This run uses the IHP SG13G2 PDK with a modified .lib file. The gates' delay, capacitance and power values were changed, so the results differ from those of the original IHP SG13G2. The other PDK files (.lef, .gds, wire RC) are unchanged.

## config.mk

```make
export PLATFORM = ihp-sg13g2
export DESIGN_NAME = compare_window_filt
export DESIGN_NICKNAME = d
export VERILOG_FILES = /design/src/rtl/compare_window_filt.sv
export SDC_FILE = /design/constraint.sdc
export NUM_CORES = 1
export LEC_CHECK = 0
export BUFFER_PORTS_ARGS = -buffer_cell sg13g2_buf_2
export CAP_MARGIN = 10
export CORE_AREA = 25 25 164 167
export DETAILED_ROUTE_END_ITERATION = 8
export DIE_AREA = 0 0 189 192
export LIB_FILES = /design/modified/sg13g2_stdcell_typ_1p20V_25C.lib
export PLACE_DENSITY = 0.66
export SLEW_MARGIN = 20
export SYNTH_ARGS = -nofsm -noshare
export SYNTH_HDL_FRONTEND = slang
export SYNTH_SLANG_ARGS = --single-unit
```

## constraint.sdc

```tcl
create_clock -name clk_i -period 0.9 [get_ports clk_i]
set_input_delay 0.18 -clock clk_i [delete_from_list [all_inputs] [get_ports clk_i]]
set_output_delay 0.18 -clock clk_i [all_outputs]
set_load 0.01 [all_outputs]
```

## src/rtl/compare_window_filt.sv

```systemverilog
// Multi-channel signed window comparator with a consecutive-sample filter and sticky fault latches.
// Optional first-fault capture is built when COMPARE_FIRST_FAULT_EN is defined.
module compare_window_filt #(
    parameter int WIDTH  = 16,
    parameter int CH     = 4,
    parameter int FILTER = 3
) (
    input  logic                              clk_i,
    input  logic                              reset_i,
    input  logic                              sample_i,
    input  logic [CH*WIDTH-1:0]               value_i,
    input  logic [CH*2*WIDTH-1:0]             limits_i,
    input  logic [CH-1:0]                     mask_i,
    input  logic                              clear_i,
    output logic [2*CH-1:0]                   compare_o,
    output logic [2*CH-1:0]                   fault_o,
    output logic                              fault_any_o,
    output logic [((CH > 1) ? $clog2(CH) : 1):0] first_fault_o,
    output logic                              first_valid_o
);

    localparam int IW = (CH > 1) ? $clog2(CH) : 1;
    localparam int NB = 2 * CH;
    localparam int CW = $clog2(FILTER + 1);

    logic [NB-1:0] cond;
    logic [NB-1:0] hit;
    logic [NB-1:0] compare_q;
    logic [NB-1:0] fault_q;
    logic [NB-1:0] fault_d;
    logic          any_q;
    logic [CW-1:0] cnt_q [NB];
    logic [CW-1:0] cnt_d [NB];

    always_comb begin
        logic signed [WIDTH-1:0] v;
        logic signed [WIDTH-1:0] h;
        logic signed [WIDTH-1:0] l;
        cond = '0;
        for (int unsigned k = 0; k < CH; k++) begin
            v = value_i[k*WIDTH +: WIDTH];
            h = limits_i[k*2*WIDTH +: WIDTH];
            l = limits_i[k*2*WIDTH+WIDTH +: WIDTH];
            cond[2*k]   = (v > h);
            cond[2*k+1] = (v < l);
        end
    end

    // Clear wins over a simultaneous sample: that sample is not counted.
    always_comb begin
        hit = '0;
        for (int unsigned j = 0; j < NB; j++) begin
            cnt_d[j] = cnt_q[j];
            if (clear_i) begin
                cnt_d[j] = '0;
            end else if (sample_i) begin
                if (cond[j] && !mask_i[j>>1])
                    cnt_d[j] = (cnt_q[j] == CW'(FILTER)) ? cnt_q[j] : cnt_q[j] + CW'(1);
                else
                    cnt_d[j] = '0;
                hit[j] = (cnt_d[j] == CW'(FILTER));
            end
        end
        fault_d = clear_i ? '0 : (fault_q | hit);
    end

    always_ff @(posedge clk_i) begin
        if (reset_i) begin
            compare_q <= '0;
            fault_q   <= '0;
            any_q     <= 1'b0;
            for (int unsigned j = 0; j < NB; j++)
                cnt_q[j] <= '0;
        end else begin
            if (sample_i)
                compare_q <= cond;
            fault_q <= fault_d;
            any_q   <= |fault_d;
            for (int unsigned j = 0; j < NB; j++)
                cnt_q[j] <= cnt_d[j];
        end
    end

    assign compare_o   = compare_q;
    assign fault_o     = fault_q;
    assign fault_any_o = any_q;

`ifdef COMPARE_FIRST_FAULT_EN
    logic [NB-1:0] newly;
    logic [IW:0]   first_sel;
    logic [IW:0]   first_q;
    logic          valid_q;

    // Lowest newly latched bit wins: lower channel first, H before L.
    always_comb begin
        logic found;
        newly     = fault_d & ~fault_q;
        first_sel = '0;
        found     = 1'b0;
        for (int unsigned j = 0; j < NB; j++) begin
            if (newly[j] && !found) begin
                found     = 1'b1;
                first_sel = {j[0], IW'(j >> 1)};
            end
        end
    end

    always_ff @(posedge clk_i) begin
        if (reset_i || clear_i) begin
            first_q <= '0;
            valid_q <= 1'b0;
        end else if (!valid_q && (|newly)) begin
            first_q <= first_sel;
            valid_q <= 1'b1;
        end
    end

    assign first_fault_o = first_q;
    assign first_valid_o = valid_q;
`else
    assign first_fault_o = '0;
    assign first_valid_o = 1'b0;
`endif

endmodule

```

## ihp-sg13g2_excerpts/config.mk

```make
# From ihp-sg13g2/config.mk (excerpt)
# The design's config.mk overrides what is set with ?=.
export DONT_USE_CELLS += \
sg13g2_lgcp_1 \
sg13g2_sighold \
sg13g2_slgcp_1 \
sg13g2_dfrbp_2
export MIN_ROUTING_LAYER    ?= Metal2
export MAX_ROUTING_LAYER    ?= Metal5
```

## ihp-sg13g2_excerpts/tech.lef

```lef
# From ihp-sg13g2/lef/sg13g2_tech.lef (excerpt)
LAYER Metal1
  TYPE ROUTING ;
  DIRECTION HORIZONTAL ;
  PITCH 0.42 ;
  WIDTH 0.16 ;
END Metal1
LAYER Metal2
  TYPE ROUTING ;
  DIRECTION VERTICAL ;
  PITCH 0.48 ;
  WIDTH 0.20 ;
END Metal2
LAYER Metal3
  TYPE ROUTING ;
  DIRECTION HORIZONTAL ;
  PITCH 0.42 ;
  WIDTH 0.20 ;
END Metal3
LAYER Metal4
  TYPE ROUTING ;
  DIRECTION VERTICAL ;
  PITCH 0.48 ;
  WIDTH 0.20 ;
END Metal4
LAYER Metal5
  TYPE ROUTING ;
  DIRECTION HORIZONTAL ;
  PITCH 0.42 ;
  WIDTH 0.20 ;
END Metal5
# From ihp-sg13g2/lef/sg13g2_stdcell.lef (excerpt)
SITE CoreSite
  CLASS CORE ;
  SIZE 0.48 BY 3.78 ;
END CoreSite
```

## ihp-sg13g2_excerpts/setRC.tcl

```tcl
# From ihp-sg13g2/setRC.tcl (excerpt)
# Resistance in kohm and capacitance in pF, per um of wire. Final timing uses extracted values instead.
set_layer_rc -layer Metal2 -resistance 2.53519E-03 -capacitance 1.69121E-04
set_layer_rc -layer Metal3 -resistance 1.54329E-03 -capacitance 1.82832E-04
set_layer_rc -layer Metal4 -resistance 6.31424E-04 -capacitance 1.66454E-04
set_layer_rc -layer Metal5 -resistance 6.84051E-04 -capacitance 8.57431E-05
set_wire_rc -signal -resistance 2.07259E-03 -capacitance 1.73072E-04
set_wire_rc -clock -resistance 2.48603E-03 -capacitance 1.44812E-04
```

## ihp-sg13g2_excerpts/modified/cells.lib

```liberty
/* modified .lib (not the original values) */
/* Excerpt of the modified library that the flow read. Cells: for some kinds of gate, the type with
   the most instances after synthesis (run 1). It also covers part of the worst setup path after
   layout (run 1). Some of that path's arcs have their delay table, with only the index points near
   the path's slews and loads. Where several tables fit an arc's edges, the slowest sets its delay;
   tables that set no delay on this path are left out. Further tables are examples, with their first
   few index points only. Everything else is left out. */
/* /design/modified/sg13g2_stdcell_typ_1p20V_25C.lib (modified) */
library (sg13g2_stdcell_typ_1p20V_25C) {
  delay_model : table_lookup;
  capacitive_load_unit (1,pf);
  leakage_power_unit : "1pW";
  time_unit : "1ns";
  voltage_unit : "1V";
  nom_voltage : 1.2;
  power_lut_template (POWER_7x7ds1) {
    variable_1 : input_transition_time;
    variable_2 : total_output_net_capacitance;
  }
  lu_table_template (TIMING_DELAY_7x7ds1) {
    variable_1 : input_net_transition;
    variable_2 : total_output_net_capacitance;
  }
  power_lut_template (passive_POWER_7x1ds1) {
    variable_1 : input_transition_time;
  }
  cell (sg13g2_a21o_1) {
    area : 12.7008;
    pin (X) {
      direction : "output";
      function : "((A1*A2)+B1)";
      max_capacitance : 0.3;
      timing () {
        related_pin : "A1";
        timing_sense : positive_unate;
        timing_type : combinational;
        when : "!B1";
        cell_fall (TIMING_DELAY_7x7ds1) {
          index_1 ("0.0186, 0.0966");
          index_2 ("0.001, 0.0234, 0.039");
          values ( \
            "0.0542985, 0.0918453, 0.112914", \
            "0.0719293, 0.109876, 0.131048" \
          );
        }
      }
    }
    pin (A1) {
      direction : "input";
      capacitance : 0.00282628;
      rise_capacitance : 0.00281838;
      fall_capacitance : 0.0028342;
    }
    pin (A2) {
      direction : "input";
      capacitance : 0.00291963;
      rise_capacitance : 0.00296545;
      fall_capacitance : 0.00287381;
    }
    pin (B1) {
      direction : "input";
      capacitance : 0.0027369;
      rise_capacitance : 0.0028038;
      fall_capacitance : 0.00267;
    }
  }
  cell (sg13g2_a21oi_1) {
    area : 9.072;
    cell_leakage_power : 96.1607;
    pin (Y) {
      direction : "output";
      function : "!((A1*A2)+B1)";
      max_capacitance : 0.3;
    }
    pin (A1) {
      direction : "input";
      capacitance : 0.00313448;
      rise_capacitance : 0.00310536;
      fall_capacitance : 0.0031636;
    }
    pin (A2) {
      direction : "input";
      capacitance : 0.00317147;
      rise_capacitance : 0.00321965;
      fall_capacitance : 0.00312329;
    }
    pin (B1) {
      direction : "input";
      capacitance : 0.00299342;
      rise_capacitance : 0.00306675;
      fall_capacitance : 0.0029201;
    }
  }
  cell (sg13g2_and2_1) {
    area : 9.072;
    cell_leakage_power : 116.969;
    pin (X) {
      direction : "output";
      function : "(A*B)";
      max_capacitance : 0.3;
    }
    pin (A) {
      direction : "input";
      capacitance : 0.00300022;
      rise_capacitance : 0.00300236;
      fall_capacitance : 0.00299807;
    }
    pin (B) {
      direction : "input";
      capacitance : 0.00299262;
      rise_capacitance : 0.00305561;
      fall_capacitance : 0.00292963;
    }
  }
  cell (sg13g2_and3_1) {
    area : 12.7008;
    pin (X) {
      direction : "output";
      function : "(A*B*C)";
      max_capacitance : 0.3;
      timing () {
        related_pin : "C";
        timing_sense : positive_unate;
        timing_type : combinational;
        cell_fall (TIMING_DELAY_7x7ds1) {
          index_1 ("0.0186, 0.0966");
          index_2 ("0.001, 0.0234");
          values ( \
            "0.0421661, 0.0779629", \
            "0.0656348, 0.10187" \
          );
        }
      }
    }
    pin (A) {
      direction : "input";
      capacitance : 0.00299215;
      rise_capacitance : 0.00298375;
      fall_capacitance : 0.00300054;
    }
    pin (B) {
      direction : "input";
      capacitance : 0.002967;
      rise_capacitance : 0.00301671;
      fall_capacitance : 0.0029173;
    }
    pin (C) {
      direction : "input";
      capacitance : 0.00297653;
      rise_capacitance : 0.0030404;
      fall_capacitance : 0.00291265;
    }
  }
  cell (sg13g2_buf_1) {
    area : 7.2576;
    cell_leakage_power : 89.3568;
    pin (X) {
      direction : "output";
      function : "A";
      max_capacitance : 0.3;
    }
    pin (A) {
      direction : "input";
      capacitance : 0.00199178;
      rise_capacitance : 0.0020176;
      fall_capacitance : 0.00196596;
    }
  }
  cell (sg13g2_buf_2) {
    area : 9.072;
    pin (X) {
      direction : "output";
      function : "A";
      max_capacitance : 0.6;
      timing () {
        related_pin : "A";
        timing_sense : positive_unate;
        timing_type : combinational;
        cell_rise (TIMING_DELAY_7x7ds1) {
          index_1 ("0.0186, 0.0966, 0.174");
          index_2 ("0.001, 0.0468");
          values ( \
            "0.0325196, 0.0731972", \
            "0.0542349, 0.0955393", \
            "0.0682851, 0.110449" \
          );
        }
      }
    }
    pin (A) {
      direction : "input";
      capacitance : 0.00230495;
      rise_capacitance : 0.00234344;
      fall_capacitance : 0.00226646;
    }
  }
  cell (sg13g2_dfrbpq_1) {
    area : 48.9888;
    cell_leakage_power : 204.206;
    pin (Q) {
      direction : "output";
      function : "IQ";
      max_capacitance : 0.3;
      timing () {
        related_pin : "CLK";
        timing_sense : non_unate;
        timing_type : rising_edge;
        cell_rise (TIMING_DELAY_7x7ds1) {
          index_1 ("0.0186, 0.0966, 0.174");
          index_2 ("0.001, 0.0234");
          values ( \
            "0.110982, 0.157305", \
            "0.137657, 0.184388", \
            "0.155882, 0.202527" \
          );
        }
      }
    }
    pin (CLK) {
      direction : "input";
      capacitance : 0.00232653;
      rise_capacitance : 0.00249425;
      fall_capacitance : 0.00213085;
      internal_power () {
        rise_power (passive_POWER_7x1ds1) {
          index_1 ("0.0186, 0.0966, 0.174");
          values ( \
            "0.0142504, 0.013752, 0.0137861" \
          );
        }
      }
    }
    pin (D) {
      direction : "input";
      capacitance : 0.00119248;
      rise_capacitance : 0.00118401;
      fall_capacitance : 0.00120096;
    }
    pin (RESET_B) {
      direction : "input";
      capacitance : 0.00427279;
      rise_capacitance : 0.00428114;
      fall_capacitance : 0.00426584;
    }
    ff (IQ,IQN) {
      clear : "RESET_B'";
      clocked_on : "CLK";
      next_state : "D";
    }
  }
  cell (sg13g2_inv_1) {
    area : 5.4432;
    cell_leakage_power : 27.0914;
    pin (Y) {
      direction : "output";
      function : "!(A)";
      max_capacitance : 0.3;
      timing () {
        related_pin : "A";
        timing_sense : negative_unate;
        timing_type : combinational;
        cell_rise (TIMING_DELAY_7x7ds1) {
          index_1 ("0.0186, 0.0966, 0.174");
          index_2 ("0.001, 0.0234");
          values ( \
            "0.0191252, 0.0789541", \
            "0.0370451, 0.118462", \
            "0.0459971, 0.149758" \
          );
        }
      }
    }
    pin (A) {
      direction : "input";
      capacitance : 0.00272408;
      rise_capacitance : 0.00277324;
      fall_capacitance : 0.00267492;
    }
  }
  cell (sg13g2_nand2b_1) {
    area : 9.072;
    cell_leakage_power : 86.1741;
    pin (Y) {
      direction : "output";
      function : "!(!A_N*B)";
      max_capacitance : 0.3;
      internal_power () {
        related_pin : "B";
        rise_power (POWER_7x7ds1) {
          index_1 ("0.0186, 0.0966, 0.174");
          index_2 ("0.001, 0.0234");
          values ( \
            "0.00175189, 0.00188318", \
            "0.00162783, 0.00177008", \
            "0.00173964, 0.00171834" \
          );
        }
      }
    }
    pin (A_N) {
      direction : "input";
      capacitance : 0.00237671;
      rise_capacitance : 0.00240843;
      fall_capacitance : 0.002345;
    }
    pin (B) {
      direction : "input";
      capacitance : 0.00320689;
      rise_capacitance : 0.00333233;
      fall_capacitance : 0.00308146;
    }
  }
  cell (sg13g2_nand4_1) {
    area : 10.8864;
    pin (Y) {
      direction : "output";
      function : "!(A*B*C*D)";
      max_capacitance : 0.3;
      timing () {
        related_pin : "A";
        timing_sense : negative_unate;
        timing_type : combinational;
        cell_fall (TIMING_DELAY_7x7ds1) {
          index_1 ("0.0186, 0.0966, 0.174");
          index_2 ("0.001, 0.0234, 0.039");
          values ( \
            "0.0434281, 0.17952, 0.272623", \
            "0.0632957, 0.204821, 0.298273", \
            "0.0772943, 0.230086, 0.324127" \
          );
        }
      }
    }
    pin (A) {
      direction : "input";
      capacitance : 0.00304329;
      rise_capacitance : 0.00307662;
      fall_capacitance : 0.00300995;
    }
    pin (B) {
      direction : "input";
      capacitance : 0.00319096;
      rise_capacitance : 0.0032934;
      fall_capacitance : 0.00308851;
    }
    pin (C) {
      direction : "input";
      capacitance : 0.00321081;
      rise_capacitance : 0.00332673;
      fall_capacitance : 0.0030949;
    }
    pin (D) {
      direction : "input";
      capacitance : 0.0031793;
      rise_capacitance : 0.00330855;
      fall_capacitance : 0.00305007;
    }
  }
  cell (sg13g2_nor2b_1) {
    area : 9.072;
    cell_leakage_power : 106.812;
    pin (Y) {
      direction : "output";
      function : "!(A+!B_N)";
      max_capacitance : 0.3;
    }
    pin (A) {
      direction : "input";
      capacitance : 0.00359588;
      rise_capacitance : 0.00368678;
      fall_capacitance : 0.00350498;
    }
    pin (B_N) {
      direction : "input";
      capacitance : 0.00278709;
      rise_capacitance : 0.00282424;
      fall_capacitance : 0.00274996;
    }
  }
  cell (sg13g2_nor4_2) {
    area : 21.7728;
    pin (Y) {
      direction : "output";
      function : "!(A+B+C+D)";
      max_capacitance : 0.6;
      timing () {
        related_pin : "A";
        timing_sense : negative_unate;
        timing_type : combinational;
        cell_rise (TIMING_DELAY_7x7ds1) {
          index_1 ("0.0186, 0.0966");
          index_2 ("0.001, 0.0468");
          values ( \
            "0.0689465, 0.239391", \
            "0.0847292, 0.255514" \
          );
        }
      }
    }
    pin (A) {
      direction : "input";
      capacitance : 0.00708342;
      rise_capacitance : 0.00700159;
      fall_capacitance : 0.00716524;
    }
    pin (B) {
      direction : "input";
      capacitance : 0.00703211;
      rise_capacitance : 0.00701077;
      fall_capacitance : 0.00705344;
    }
    pin (C) {
      direction : "input";
      capacitance : 0.00697663;
      rise_capacitance : 0.00701118;
      fall_capacitance : 0.00694208;
    }
    pin (D) {
      direction : "input";
      capacitance : 0.00680678;
      rise_capacitance : 0.00703398;
      fall_capacitance : 0.00657959;
    }
  }
  cell (sg13g2_o21ai_1) {
    area : 9.072;
    cell_leakage_power : 105.111;
    pin (Y) {
      direction : "output";
      function : "!((A1+A2)*B1)";
      max_capacitance : 0.3;
      timing () {
        related_pin : "A1";
        timing_sense : negative_unate;
        timing_type : combinational;
        cell_rise (TIMING_DELAY_7x7ds1) {
          index_1 ("0.0186, 0.0966, 0.174");
          index_2 ("0.001, 0.0234");
          values ( \
            "0.0494627, 0.165484", \
            "0.0705577, 0.189464", \
            "0.0842742, 0.209986" \
          );
        }
      }
      internal_power () {
        related_pin : "B1";
        rise_power (POWER_7x7ds1) {
          index_1 ("0.0186, 0.0966, 0.174");
          index_2 ("0.001, 0.0234, 0.039");
          values ( \
            "0.00169162, 0.0022046, 0.00219698", \
            "0.00153842, 0.00196884, 0.00200777", \
            "0.00168653, 0.00182435, 0.00196055" \
          );
        }
      }
    }
    pin (A1) {
      direction : "input";
      capacitance : 0.00313554;
      rise_capacitance : 0.00322169;
      fall_capacitance : 0.0030494;
    }
    pin (A2) {
      direction : "input";
      capacitance : 0.00310676;
      rise_capacitance : 0.00328061;
      fall_capacitance : 0.0029329;
    }
    pin (B1) {
      direction : "input";
      capacitance : 0.00298496;
      rise_capacitance : 0.00306865;
      fall_capacitance : 0.00290127;
    }
  }
  cell (sg13g2_or2_1) {
    area : 9.072;
    pin (X) {
      direction : "output";
      function : "(A+B)";
      max_capacitance : 0.3;
      timing () {
        related_pin : "B";
        timing_sense : positive_unate;
        timing_type : combinational;
        cell_fall (TIMING_DELAY_7x7ds1) {
          index_1 ("0.0966, 0.174");
          index_2 ("0.001, 0.0234, 0.039");
          values ( \
            "0.0766851, 0.119354, 0.142871", \
            "0.0914192, 0.135073, 0.158742" \
          );
        }
      }
    }
    pin (A) {
      direction : "input";
      capacitance : 0.00249344;
      rise_capacitance : 0.00248389;
      fall_capacitance : 0.00250297;
    }
    pin (B) {
      direction : "input";
      capacitance : 0.00232009;
      rise_capacitance : 0.00237245;
      fall_capacitance : 0.00226772;
    }
  }
  cell (sg13g2_or4_1) {
    area : 14.5152;
    cell_leakage_power : 55.849;
    pin (X) {
      direction : "output";
      function : "(A+B+C+D)";
      max_capacitance : 0.3;
    }
    pin (A) {
      direction : "input";
      capacitance : 0.00261373;
      rise_capacitance : 0.00262703;
      fall_capacitance : 0.00260043;
    }
    pin (B) {
      direction : "input";
      capacitance : 0.00252212;
      rise_capacitance : 0.00255757;
      fall_capacitance : 0.00248668;
    }
    pin (C) {
      direction : "input";
      capacitance : 0.00248903;
      rise_capacitance : 0.00254052;
      fall_capacitance : 0.00243755;
    }
    pin (D) {
      direction : "input";
      capacitance : 0.00240611;
      rise_capacitance : 0.00251144;
      fall_capacitance : 0.00230079;
    }
  }
  cell (sg13g2_tiehi) {
    area : 7.2576;
    cell_leakage_power : 26.1297;
    pin (L_HI) {
      direction : "output";
      function : "1";
    }
  }
  cell (sg13g2_xnor2_1) {
    area : 14.5152;
    cell_leakage_power : 111.017;
    pin (Y) {
      direction : "output";
      function : "!(A^B)";
      max_capacitance : 0.3;
      timing () {
        related_pin : "A";
        timing_sense : positive_unate;
        timing_type : combinational;
        when : "B";
        cell_rise (TIMING_DELAY_7x7ds1) {
          index_1 ("0.0186, 0.0966");
          index_2 ("0.001, 0.0234");
          values ( \
            "0.0641738, 0.123995", \
            "0.0914408, 0.152128" \
          );
        }
      }
    }
    pin (A) {
      direction : "input";
      capacitance : 0.00550935;
      rise_capacitance : 0.00554188;
      fall_capacitance : 0.00547683;
    }
    pin (B) {
      direction : "input";
      capacitance : 0.00498654;
      rise_capacitance : 0.00500742;
      fall_capacitance : 0.00496567;
    }
  }
}
```

The following results are with the modified .lib, not the original.
The excerpt's cells in the synthesized netlist (run 1)
instances and area
  cell type         number  total area (sq um)
  nand2b_1          89      807.4
  o21ai_1           75      680.4
  inv_1             62      337.5
  nor2b_1           58      526.2
  a21oi_1           45      408.2
  dfrbpq_1          33      1,616.6
  xnor2_1           28      406.4
  nand4_1           19      206.8
  buf_1             13      94.3
  and2_1            10      90.7
  a21o_1            6       76.2
  or4_1             5       72.6
  buf_2             5       45.4
  or2_1             5       45.4
  and3_1            4       50.8
  nor4_2            1       21.8
  tiehi             1       7.3
  other types (15)  211     2,062.4
  all cells         670     7,556.4

Slew, load and delay along the final worst setup path (run 1)
With extracted wires. A load is pins plus wire; the timer also models wire resistance, so a delay can differ from the table's value at that load.

launch
  path type = input -> register
  input arrival = 0.1800 ns

arc by arc
  cell type  pins      edges         input wire delay (ns)  input transition (ns)  output load (pF)  arc delay (ns)
  buf_2      A -> X    rise -> rise  0.0000                 0.0001                 0.0085            0.0340
  xnor2_1    A -> Y    rise -> rise  0.0001                 0.0161                 0.0038            0.0708
  nand4_1    A -> Y    rise -> fall  0.0000                 0.0530                 0.0087            0.0996
  or2_1      B -> X    fall -> fall  0.0001                 0.0985                 0.0050            0.0846
  or4_1      B -> X    fall -> fall  0.0000                 0.0222                 0.0034            0.1247
  and3_1     C -> X    fall -> fall  0.0000                 0.0278                 0.0128            0.0637
  nor2b_2    B_N -> Y  fall -> fall  0.0003                 0.0308                 0.0092            0.0536
  a21o_1     A1 -> X   fall -> fall  0.0001                 0.0196                 0.0127            0.0740
  nor4_2     A -> Y    fall -> rise  0.0002                 0.0324                 0.0045            0.0847
  a21oi_1    A2 -> Y   rise -> fall  0.0000                 0.0623                 0.0030            0.0407

end of the path
  data arrival time = 0.9115 ns
  data required time = 0.9068 ns
  slack = -0.0047 ns

The following results are with the modified .lib, not the original.
==> results.json, run 1 <==
{
  "ir_drop_uv": 30000,
  "start_kind": "primary input",
  "grt_pass1_vias": 5808,
  "worstSetupPathType": "in2reg",
  "cp.arrival_ns": 0.91,
  "hold_viol": 0,
  "route.detailed.drc": 0,
  "ys_ff_latch": 33,
  "coreArea_um2": 19300,
  "fp.dieH_um": 192,
  "routed_wl_mm": 23.1,
  "cts-root-buf": "buf_8",
  "wire_per_inst_um": 20.6,
  "cts_num_sinks": 33,
  "cts_max_level": 3,
  "dp_slack_ns": -0.118,
  "max_slew_margin": 0.934,
  "final.setup.worst_slack_ns": -0.00471,
  "die_x_um": 189,
  "dp_hpwl_mm": 20.5,
  "dr.pass1.iters": 5,
  "drv_fanout": 0,
  "yosysTopAreaCell": "dfrbpq_1",
  "rsz0062_at_grt": "yes",
  "cts_made_buffers": 9,
  "drt_iter0_drc": 305,
  "path_cells": "buf_2, xnor2_1, nand4_1, or2_1, or4_1, and3_1, nor2b_2, a21o_1, nor4_2, a21oi_1",
  "ant_nets": 0,
  "clock.fmax_mhz": 1110,
  "grt_pass1_wl_mm": 35.1,
  "nFillCells": 1174,
  "track_usage": 0.0835,
  "seq_area_frac_synth": 0.214,
  "slew_viol_final": 0,
  "total_leakage_power_nw": 287,
  "tightest_slew_ns": 0.167,
  "synthToLayoutAreaGrowth_pct": 55.6,
  "power.density_nw_per_um2": 509,
  "setup_viol": 1,
  "clk_path_buf_depth": 2,
  "cp_slowest_cell": "or4_1",
  "syn-cell-area_um2": 7560,
  "status": "finished with violations",
  "vias": 5643,
  "cap_violations": 0,
  "synthTopCellsByArea": "dfrbpq_1, nand2b_1, o21ai_1",
  "avgSynthCellArea_um2": 11.3,
  "nets": 1316,
  "cts_hold_buffers": 0,
  "cp_max_fo": 2,
  "endpoint_kind": "flop",
  "cts_tree": "built",
  "fin_crit_ns": 0.905,
  "start_util": 0.391,
  "antenna_found_initial": 0,
  "drive_above_1_share": 0.243,
  "max_stage_delay_ns": 0.12,
  "clkLatencyLatePin_ns": 0.09,
  "yosys.cell_types.count": 32,
  "yosysWarnings": 1,
  "fin_crit_sh": 1.01,
  "finClkSkew_ns": 0.00145,
  "r2r_slack_ns": 0.35,
  "port-buffer-count": 216,
  "synth_top_area_frac": 0.214,
  "fin_area_um2": 11800,
  "hp-class": "reg2reg",
  "crit_required_ns": 0.91,
  "vias_per_cell": 5.03,
  "violations": "negative setup slack",
  "syn-instance-count": 670,
  "place_area_um2": 11000,
  "finalWeightedCongestion": 0.589,
  "n_antenna_cell": 0,
  "clk_pin_slew_ns": 0.01,
  "rows": 37,
  "grt_max_degree": 9,
  "dieArea_um2": 36300,
  "tapCellCount": 0,
  "ioPinCount": 221,
  "overflow": 0
}
==> placed cells by master (no fill, tap or decap), drive strengths merged, types with 15 or more instances in the layout <==
master and count:
dfrbpq 33, a21oi 45, buf 436, nor3 23, nand3 16, a22oi 15
nand2b 90, xnor2 28, a221oi 21, inv 62, nand2 45, tiehi 33
nor2 51, nor2b 59, o21ai 75, nand4 19
==> sequential cells by signal (all words and copies together), names as in the netlist <==
name	flops
compare_o	8
fault_o	8
cnt_q	16
fault_any_o	1
==> critical path: cells and delay by family <==
kind / cells / cell delay [ns]
AND/OR/NAND/NOR: 6 / 0.49
AO/OA/AOI/OAI: 2 / 0.11
XOR/XNOR: 1 / 0.07
buffers and inverters: 1 / 0.03
==> through the flow <==
stage / power (W) / utilization / instances / hold slack, ns / setup TNS [ns]
detailed placement: 0.00425 / 0.572 / 1100 / 0.190 / -1.19
global placement: 0.00424 / 0.572 / 1100 / 0.188 / -1.05
floorplan: 0.00340 / - / 705 / 0.178 / 0
global route: 0.00625 / 0.608 / 1121 / 0.207 / -0.345
CTS: 0.00589 / 0.587 / 1117 / 0.193 / -0.00117
finish: 0.00598 / 0.608 / 1121 / 0.192 / -0.00471
==> layer usage <==
metal,GRT usage,vias to the layer above,routed length [um]
Metal4,0.000745,0,514
Metal3,0.134,80,10300
Metal1,-,3192,-
Metal2,0.208,2371,12300
Metal5,0,-,0
==> what timing repair did <==
action	CTS	global route
setup buffers	1	8
cloned	0	0
gates resized for setup	2	46
pin swaps	4	51
endpoints found under the setup margin	3	19
==> cells in the mapped netlist <==
| library cell | n |
|---|---|
| nand2b_1 | 89 |
| a221oi_1 | 21 |
| nand2b_2 | 1 |
| a21o_1 | 6 |
| or4_1 | 5 |
| and3_1 | 4 |
| a22oi_1 | 15 |
| nor3_1 | 22 |
| dfrbpq_1 | 33 |
| nand2_1 | 45 |
| nor4_1 | 10 |
| o21ai_1 | 75 |
| inv_1 | 62 |
| buf_1 | 13 |
| xnor2_1 | 28 |
| nand3_1 | 16 |
| nand3b_1 | 9 |
| nand4_1 | 19 |
| tielo | 1 |
| tiehi | 1 |
| nor2b_1 | 58 |
| a21oi_1 | 45 |
| buf_8 | 2 |
| xor2_1 | 10 |
| nor2_1 | 51 |
| nor2b_2 | 1 |
| or2_1 | 5 |
| nor4_2 | 1 |
| and4_1 | 6 |
| buf_2 | 5 |
| and2_1 | 10 |
| nor3_2 | 1 |
==> cell families after synthesis <==
family          synth area share
buf+inv                   0.0694
compound gates             0.216
other cells              0.00192
flops                      0.214
simple gates               0.426
xor+xnor                  0.0730
==> power breakdown <==
| group | total [W] | internal [W] | switching (W) |
|---|---|---|---|
| Sequential | 0.00265 | 0.00264 | 0.0000146 |
| Combinational | 0.00171 | 0.00101 | 0.000710 |
| Clock | 0.00161 | 0.00123 | 0.000386 |
| Total | 0.00598 | 0.00487 | 0.00111 |
==> worst paths after layout <==
path                              endpoint  cells after the start                startpoint
hold / removal    cnt_q[0][1]$_SDFFE_PP0P_                      2  cnt_q[0][1]$_SDFFE_PP0P_
setup / recovery    fault_any_o$_SDFF_PP0_                     10               value_i[14]
hold reg to reg   cnt_q[0][1]$_SDFFE_PP0P_                      2  cnt_q[0][1]$_SDFFE_PP0P_
setup reg to reg    fault_any_o$_SDFF_PP0_                      7  cnt_q[0][5]$_SDFFE_PP0P_
==> layout make-up <==
class / instances / area [um^2] / share of cell area
inverter: 62 / 337 / 0.0287
tie: 37 / 269 / 0.0228
clock buffer: 16 / 276 / 0.0235
sequential: 33 / 1620 / 0.138
timing repair buffer: 420 / 3760 / 0.319
multi-input combinational: 553 / 5500 / 0.468
No activity file was read; power rests on OpenSTA's default activity.
==> inputs of run 2 (changes only) <==
Settings changed: BUFFER_PORTS_ARGS -buffer_cell sg13g2_buf_2 to unset, DONT_BUFFER_PORTS set to 1, PLACE_DENSITY 0.66 to 0.52, RECOVER_POWER set to 100.
The following results are with the modified .lib, not the original.
==> run 2 against run 1 <==
  * The run now ends clean
  * Largest cell class unchanged
  * Clock power hardly changed
  * Non-clock buffer count is 360 lower
  * Sequential cell count stayed put
  * Total power is 13% lower
  * Utilization is 17 points lower
  * Routed wire length is 5.7% lower
  * Clock-buffer cell count stayed put
  * Register-to-register slack hardly changed
  * Critical path type unchanged
  * Maximum frequency is 3.3% higher
  * Largest power group unchanged
  * Global-route usage is 0.62 points lower
  * Via count is 18% lower
==> results.json, run 2 (synthesis results as in run 1) <==
{
  "power.density_nw_per_um2": 617,
  "cp.arrival_ns": 0.88,
  "dieArea_um2": 36300,
  "fp.dieH_um": 192,
  "ant_nets": 0,
  "antenna_found_initial": 0,
  "ioPinCount": 221,
  "worstSetupPathType": "in2reg",
  "r2r_slack_ns": 0.34,
  "fin_util": 0.436,
  "overflow": 0,
  "die_x_um": 189,
  "slew_viol_final": 0,
  "start_util": 0.391,
  "hold_viol": 0,
  "cts_num_sinks": 33,
  "clk_path_buf_depth": 2,
  "cts_made_buffers": 9,
  "drv_fanout": 0,
  "status": "finished clean",
  "tapCellCount": 0,
  "grt_pass1_wl_mm": 32.0,
  "crit_required_ns": 0.90,
  "drive_above_1_share": 0.0486,
  "coreArea_um2": 19300,
  "dp_hpwl_mm": 19.3,
  "finalWeightedCongestion": 0.579,
  "grt_pass1_vias": 4647,
  "instances_no_fill": 761,
  "port-buffer-count": 0,
  "clk_pin_slew_ns": 0.01,
  "synthToLayoutAreaGrowth_pct": 11.4,
  "largest_register_ffs": 16,
  "rsz0062_at_grt": "yes",
  "finClkSkew_ns": 0.00171,
  "fin_crit_sh": 0.973,
  "endpoint_kind": "flop",
  "setup_viol": 0,
  "vias_per_cell": 6.07,
  "total_leakage_power_nw": 340,
  "clock.fmax_mhz": 1140,
  "cts_max_level": 3,
  "hp-class": "in2reg",
  "cap_violations": 0,
  "cts_hold_buffers": 0,
  "fin_crit_ns": 0.876,
  "top_register": "cnt_q",
  "cp_max_fo": 4,
  "cts_tree": "built",
  "rows": 37,
  "cts-root-buf": "buf_8",
  "vias": 4616,
  "routed_wl_mm": 21.8,
  "tightest_slew_ns": 0.205,
  "layout.cells.most_common": "nand2b_1",
  "nets": 956,
  "ir_drop_uv": 16200,
  "drt_iter0_drc": 219,
  "route.detailed.drc": 0,
  "n_antenna_cell": 0,
  "dr.pass1.iters": 4,
  "clkLatencyLatePin_ns": 0.09,
  "track_usage": 0.0773,
  "wire_per_inst_um": 28.7,
  "start_kind": "primary input",
  "final_cell_mix": "nand2b_1, o21ai_1, inv_1",
  "whs_ns": 0.130,
  "dpl.cell_count": 737,
  "max_slew_margin": 0.918,
  "grt_max_degree": 39,
  "power.total_w": 0.00520
}
==> run 2: cell types whose count changed in the layout (fill, tap and decap cells not counted), sizes merged <==
| cell | change |
|---|---|
| buf | -360 |
==> run 2: what timing repair did <==
action | 4_1_cts | 5_1_grt
setup buffers | 0 | 9
resized for setup | 0 | 11
endpoints found under the setup margin | 0 | 8
==> run 2: final cells by class <==
cell class / instances / area (um^2)
Multi-Input combinational cell: 553 / 5470
Sequential cell: 33 / 1620
Inverter: 62 / 337
Tie cell: 37 / 269
Clock buffer: 16 / 276
Fill cell: 1295 / 10900
Timing Repair Buffer: 60 / 455
==> run 2: worst max-delay path, stage by stage <==
cell and delay (ns):
nand2b_1 0.06, nand4_1 0.12, nand4_1 0.07, buf_1 0.04
a22oi_1 0.04, a221oi_1 0.14, a21oi_2 0.05, o21ai_1 0.07
nand2_1 0.06, nor2_1 0.03
==> run 2: layer usage <==
metal,track usage,wire [um]
Metal2,0.197,12000
Metal3,0.120,9510
Metal4,0.000993,298
Metal5,0,0
==> run 2: per-stage QoR <==
step           TNS (ns)  setup WS (ns)  area, um^2
4_1_cts               0        0.00264        8290
3_5_place_dp     -0.418        -0.0846        8020
5_1_grt          -0.112        -0.0336        8420
2_1_floorplan         0        0.00407        7810
3_3_place_gp     -0.299        -0.0816        8020
6_report              0         0.0241        8420
==> run 2: final timing paths <==
path / startpoint / to / cells past startpoint
max: value_i[26] / cnt_q[0][5]$_SDFFE_PP0P_ / 10
min: reset_i / compare_o[1]$_SDFFE_PP0P_ / 1
max reg2reg: cnt_q[0][5]$_SDFFE_PP0P_ / fault_any_o$_SDFF_PP0_ / 7
min reg2reg: cnt_q[0][7]$_SDFFE_PP0P_ / cnt_q[0][7]$_SDFFE_PP0P_ / 2
==> run 2: where the power goes <==
part           internal (W)  total, W  switching (W)
clock               0.00123   0.00162       0.000393
sequential          0.00264   0.00267      0.0000271
combinational      0.000466  0.000909       0.000443
==> inputs of run 3 (changes only) <==
Settings changed: CORE_AREA 25 25 164 167 to 30 30 169 172, DIE_AREA 0 0 189 192 to 0 0 199 202.
The following results are with the modified .lib, not the original.
==> run 3 against run 2 <==
  * Clock power is essentially flat
  * Maximum frequency is 0.94% higher
  * Worst setup slack gained 0.0081 ns
  * Utilization rose by 0.24 points
  * Cell area increased by 0.91%
  * Cell count is 1.8% higher
  * Largest cell class unchanged
==> results.json, run 3 (synthesis results as in run 1) <==
{
  "status": "finished clean",
  "grt_pass1_vias": 4623,
  "power.total_w": 0.00522,
  "worstSetupPathType": "in2reg",
  "top_register": "cnt_q",
  "synthToLayoutAreaGrowth_pct": 12.4,
  "cap_violations": 0,
  "layout.cells.most_common": "nand2b_1",
  "n_antenna_cell": 0,
  "nFillCells": 1268,
  "endpoint_kind": "flop",
  "tapCellCount": 0,
  "power.density_nw_per_um2": 614,
  "total_leakage_power_nw": 343,
  "cts_made_buffers": 9,
  "place_area_um2": 8120,
  "slew_viol_final": 0,
  "p_sw_frac": 0.166,
  "hold_viol": 0,
  "fin_crit_ns": 0.868,
  "clk_pin_slew_ns": 0.01,
  "port-buffer-count": 0,
  "largest_register_ffs": 16,
  "ir_drop_uv": 12700,
  "hp-class": "in2reg",
  "clk_path_buf_depth": 2,
  "cp_max_fo": 3,
  "vias": 4628,
  "routed_wl_mm": 22.9,
  "cp.arrival_ns": 0.87,
  "dp_hpwl_mm": 20.5,
  "cts_num_sinks": 33,
  "cts-root-buf": "buf_8",
  "drt_iter0_drc": 178,
  "dr.pass1.iters": 4,
  "cts_tree": "built",
  "dp_slack_ns": -0.0937,
  "max_slew_margin": 0.926,
  "final_cell_mix": "nand2b_1, o21ai_1, buf_1",
  "clock.fmax_mhz": 1150,
  "grt_max_degree": 39,
  "dieArea_um2": 40200,
  "fin_area_um2": 8500,
  "fin_crit_sh": 0.964,
  "power.net_switching_w": 0.000865,
  "overflow": 0,
  "vias_per_cell": 5.97,
  "fin_util": 0.438,
  "route.detailed.drc": 0,
  "track_usage": 0.0727,
  "clockPowerShare": 0.310,
  "wire_per_inst_um": 29.5,
  "finalWeightedCongestion": 0.589,
  "start_util": 0.390,
  "whs_ns": 0.129,
  "fp.dieH_um": 202,
  "antenna_found_initial": 0,
  "die_x_um": 199,
  "finClkSkew_ns": 0.00124,
  "cts_hold_buffers": 0,
  "crit_required_ns": 0.90,
  "final.setup.worst_slack_ns": 0.0323,
  "start_kind": "primary input",
  "rows": 37,
  "internal_power_w": 0.00435,
  "cts_max_level": 3,
  "drv_fanout": 0,
  "setup_viol": 0,
  "combinationalPowerShare": 0.179,
  "ant_nets": 0,
  "grt_pass1_wl_mm": 33.0,
  "drive_above_1_share": 0.0426,
  "seqPwrFrac": 0.511,
  "ioPinCount": 221,
  "tightest_slew_ns": 0.186,
  "rsz0062_at_grt": "yes",
  "clkLatencyLatePin_ns": 0.09,
  "nets": 970,
  "coreArea_um2": 19400
}
-- run 3: cell type report --
cell class / instances / area (um^2) / area share
timing repair buffer: 74 / 546 / 0.0643
clock buffer: 16 / 276 / 0.0325
sequential: 33 / 1620 / 0.190
inverter: 62 / 337 / 0.0397
tie: 37 / 269 / 0.0316
multi-input combinational: 553 / 5450 / 0.642
-- run 3: critical path: stages --
cell and delay (ns):
nand2b_1 0.07, a221oi_1 0.13, nor4_2 0.04, o21ai_1 0.06, a221oi_1 0.05, o21ai_1 0.11, buf_1 0.06, nor2b_2 0.06
buf_1 0.04, nor2_1 0.02, nor3_1 0.04
-- run 3: per-stage QoR --
| step | TNS [ns] | cells |
|---|---|---|
| 2_1_floorplan | 0 | 705 |
| 3_3_place_gp | -0.343 | 752 |
| 3_5_place_dp | -0.543 | 752 |
| 4_1_cts | 0 | 768 |
| 5_1_grt | -0.0920 | 775 |
| 6_report | 0 | 775 |
-- run 3: metal layers --
layer | track usage | wire length (um)
Metal5 | 0 | 0
Metal3 | 0.119 | 10400
Metal4 | 0.000323 | 327
Metal2 | 0.177 | 12100
-- run 3: path summary, 6_finish.rpt --
path	start	to	slack, ns	depth (start not counted)
max	value_i[16]	cnt_q[0][7]$_SDFFE_PP0P_	0.03	11
min	reset_i	compare_o[1]$_SDFFE_PP0P_	0.13	1
max reg2reg	cnt_q[0][5]$_SDFFE_PP0P_	fault_any_o$_SDFF_PP0_	0.36	7
min reg2reg	cnt_q[0][7]$_SDFFE_PP0P_	cnt_q[0][7]$_SDFFE_PP0P_	0.19	2
-- run 3: power groups by stage --
stage	Clock (W)	Sequential (W)	Combinational, W
floorplan	0	0.00267	0.000728
global placement	0	0.00268	0.000879
detailed placement	0	0.00268	0.000892
CTS	0.00165	0.00267	0.000897
global route	0.00172	0.00267	0.00104
finish	0.00162	0.00267	0.000932
-- run 3: timing repair --
item | 4_1_cts | 5_1_grt
pin swaps | 0 | 21
setup endpoints to repair | 1 | 9
gates resized for setup | 1 | 11
setup buffers | 0 | 7
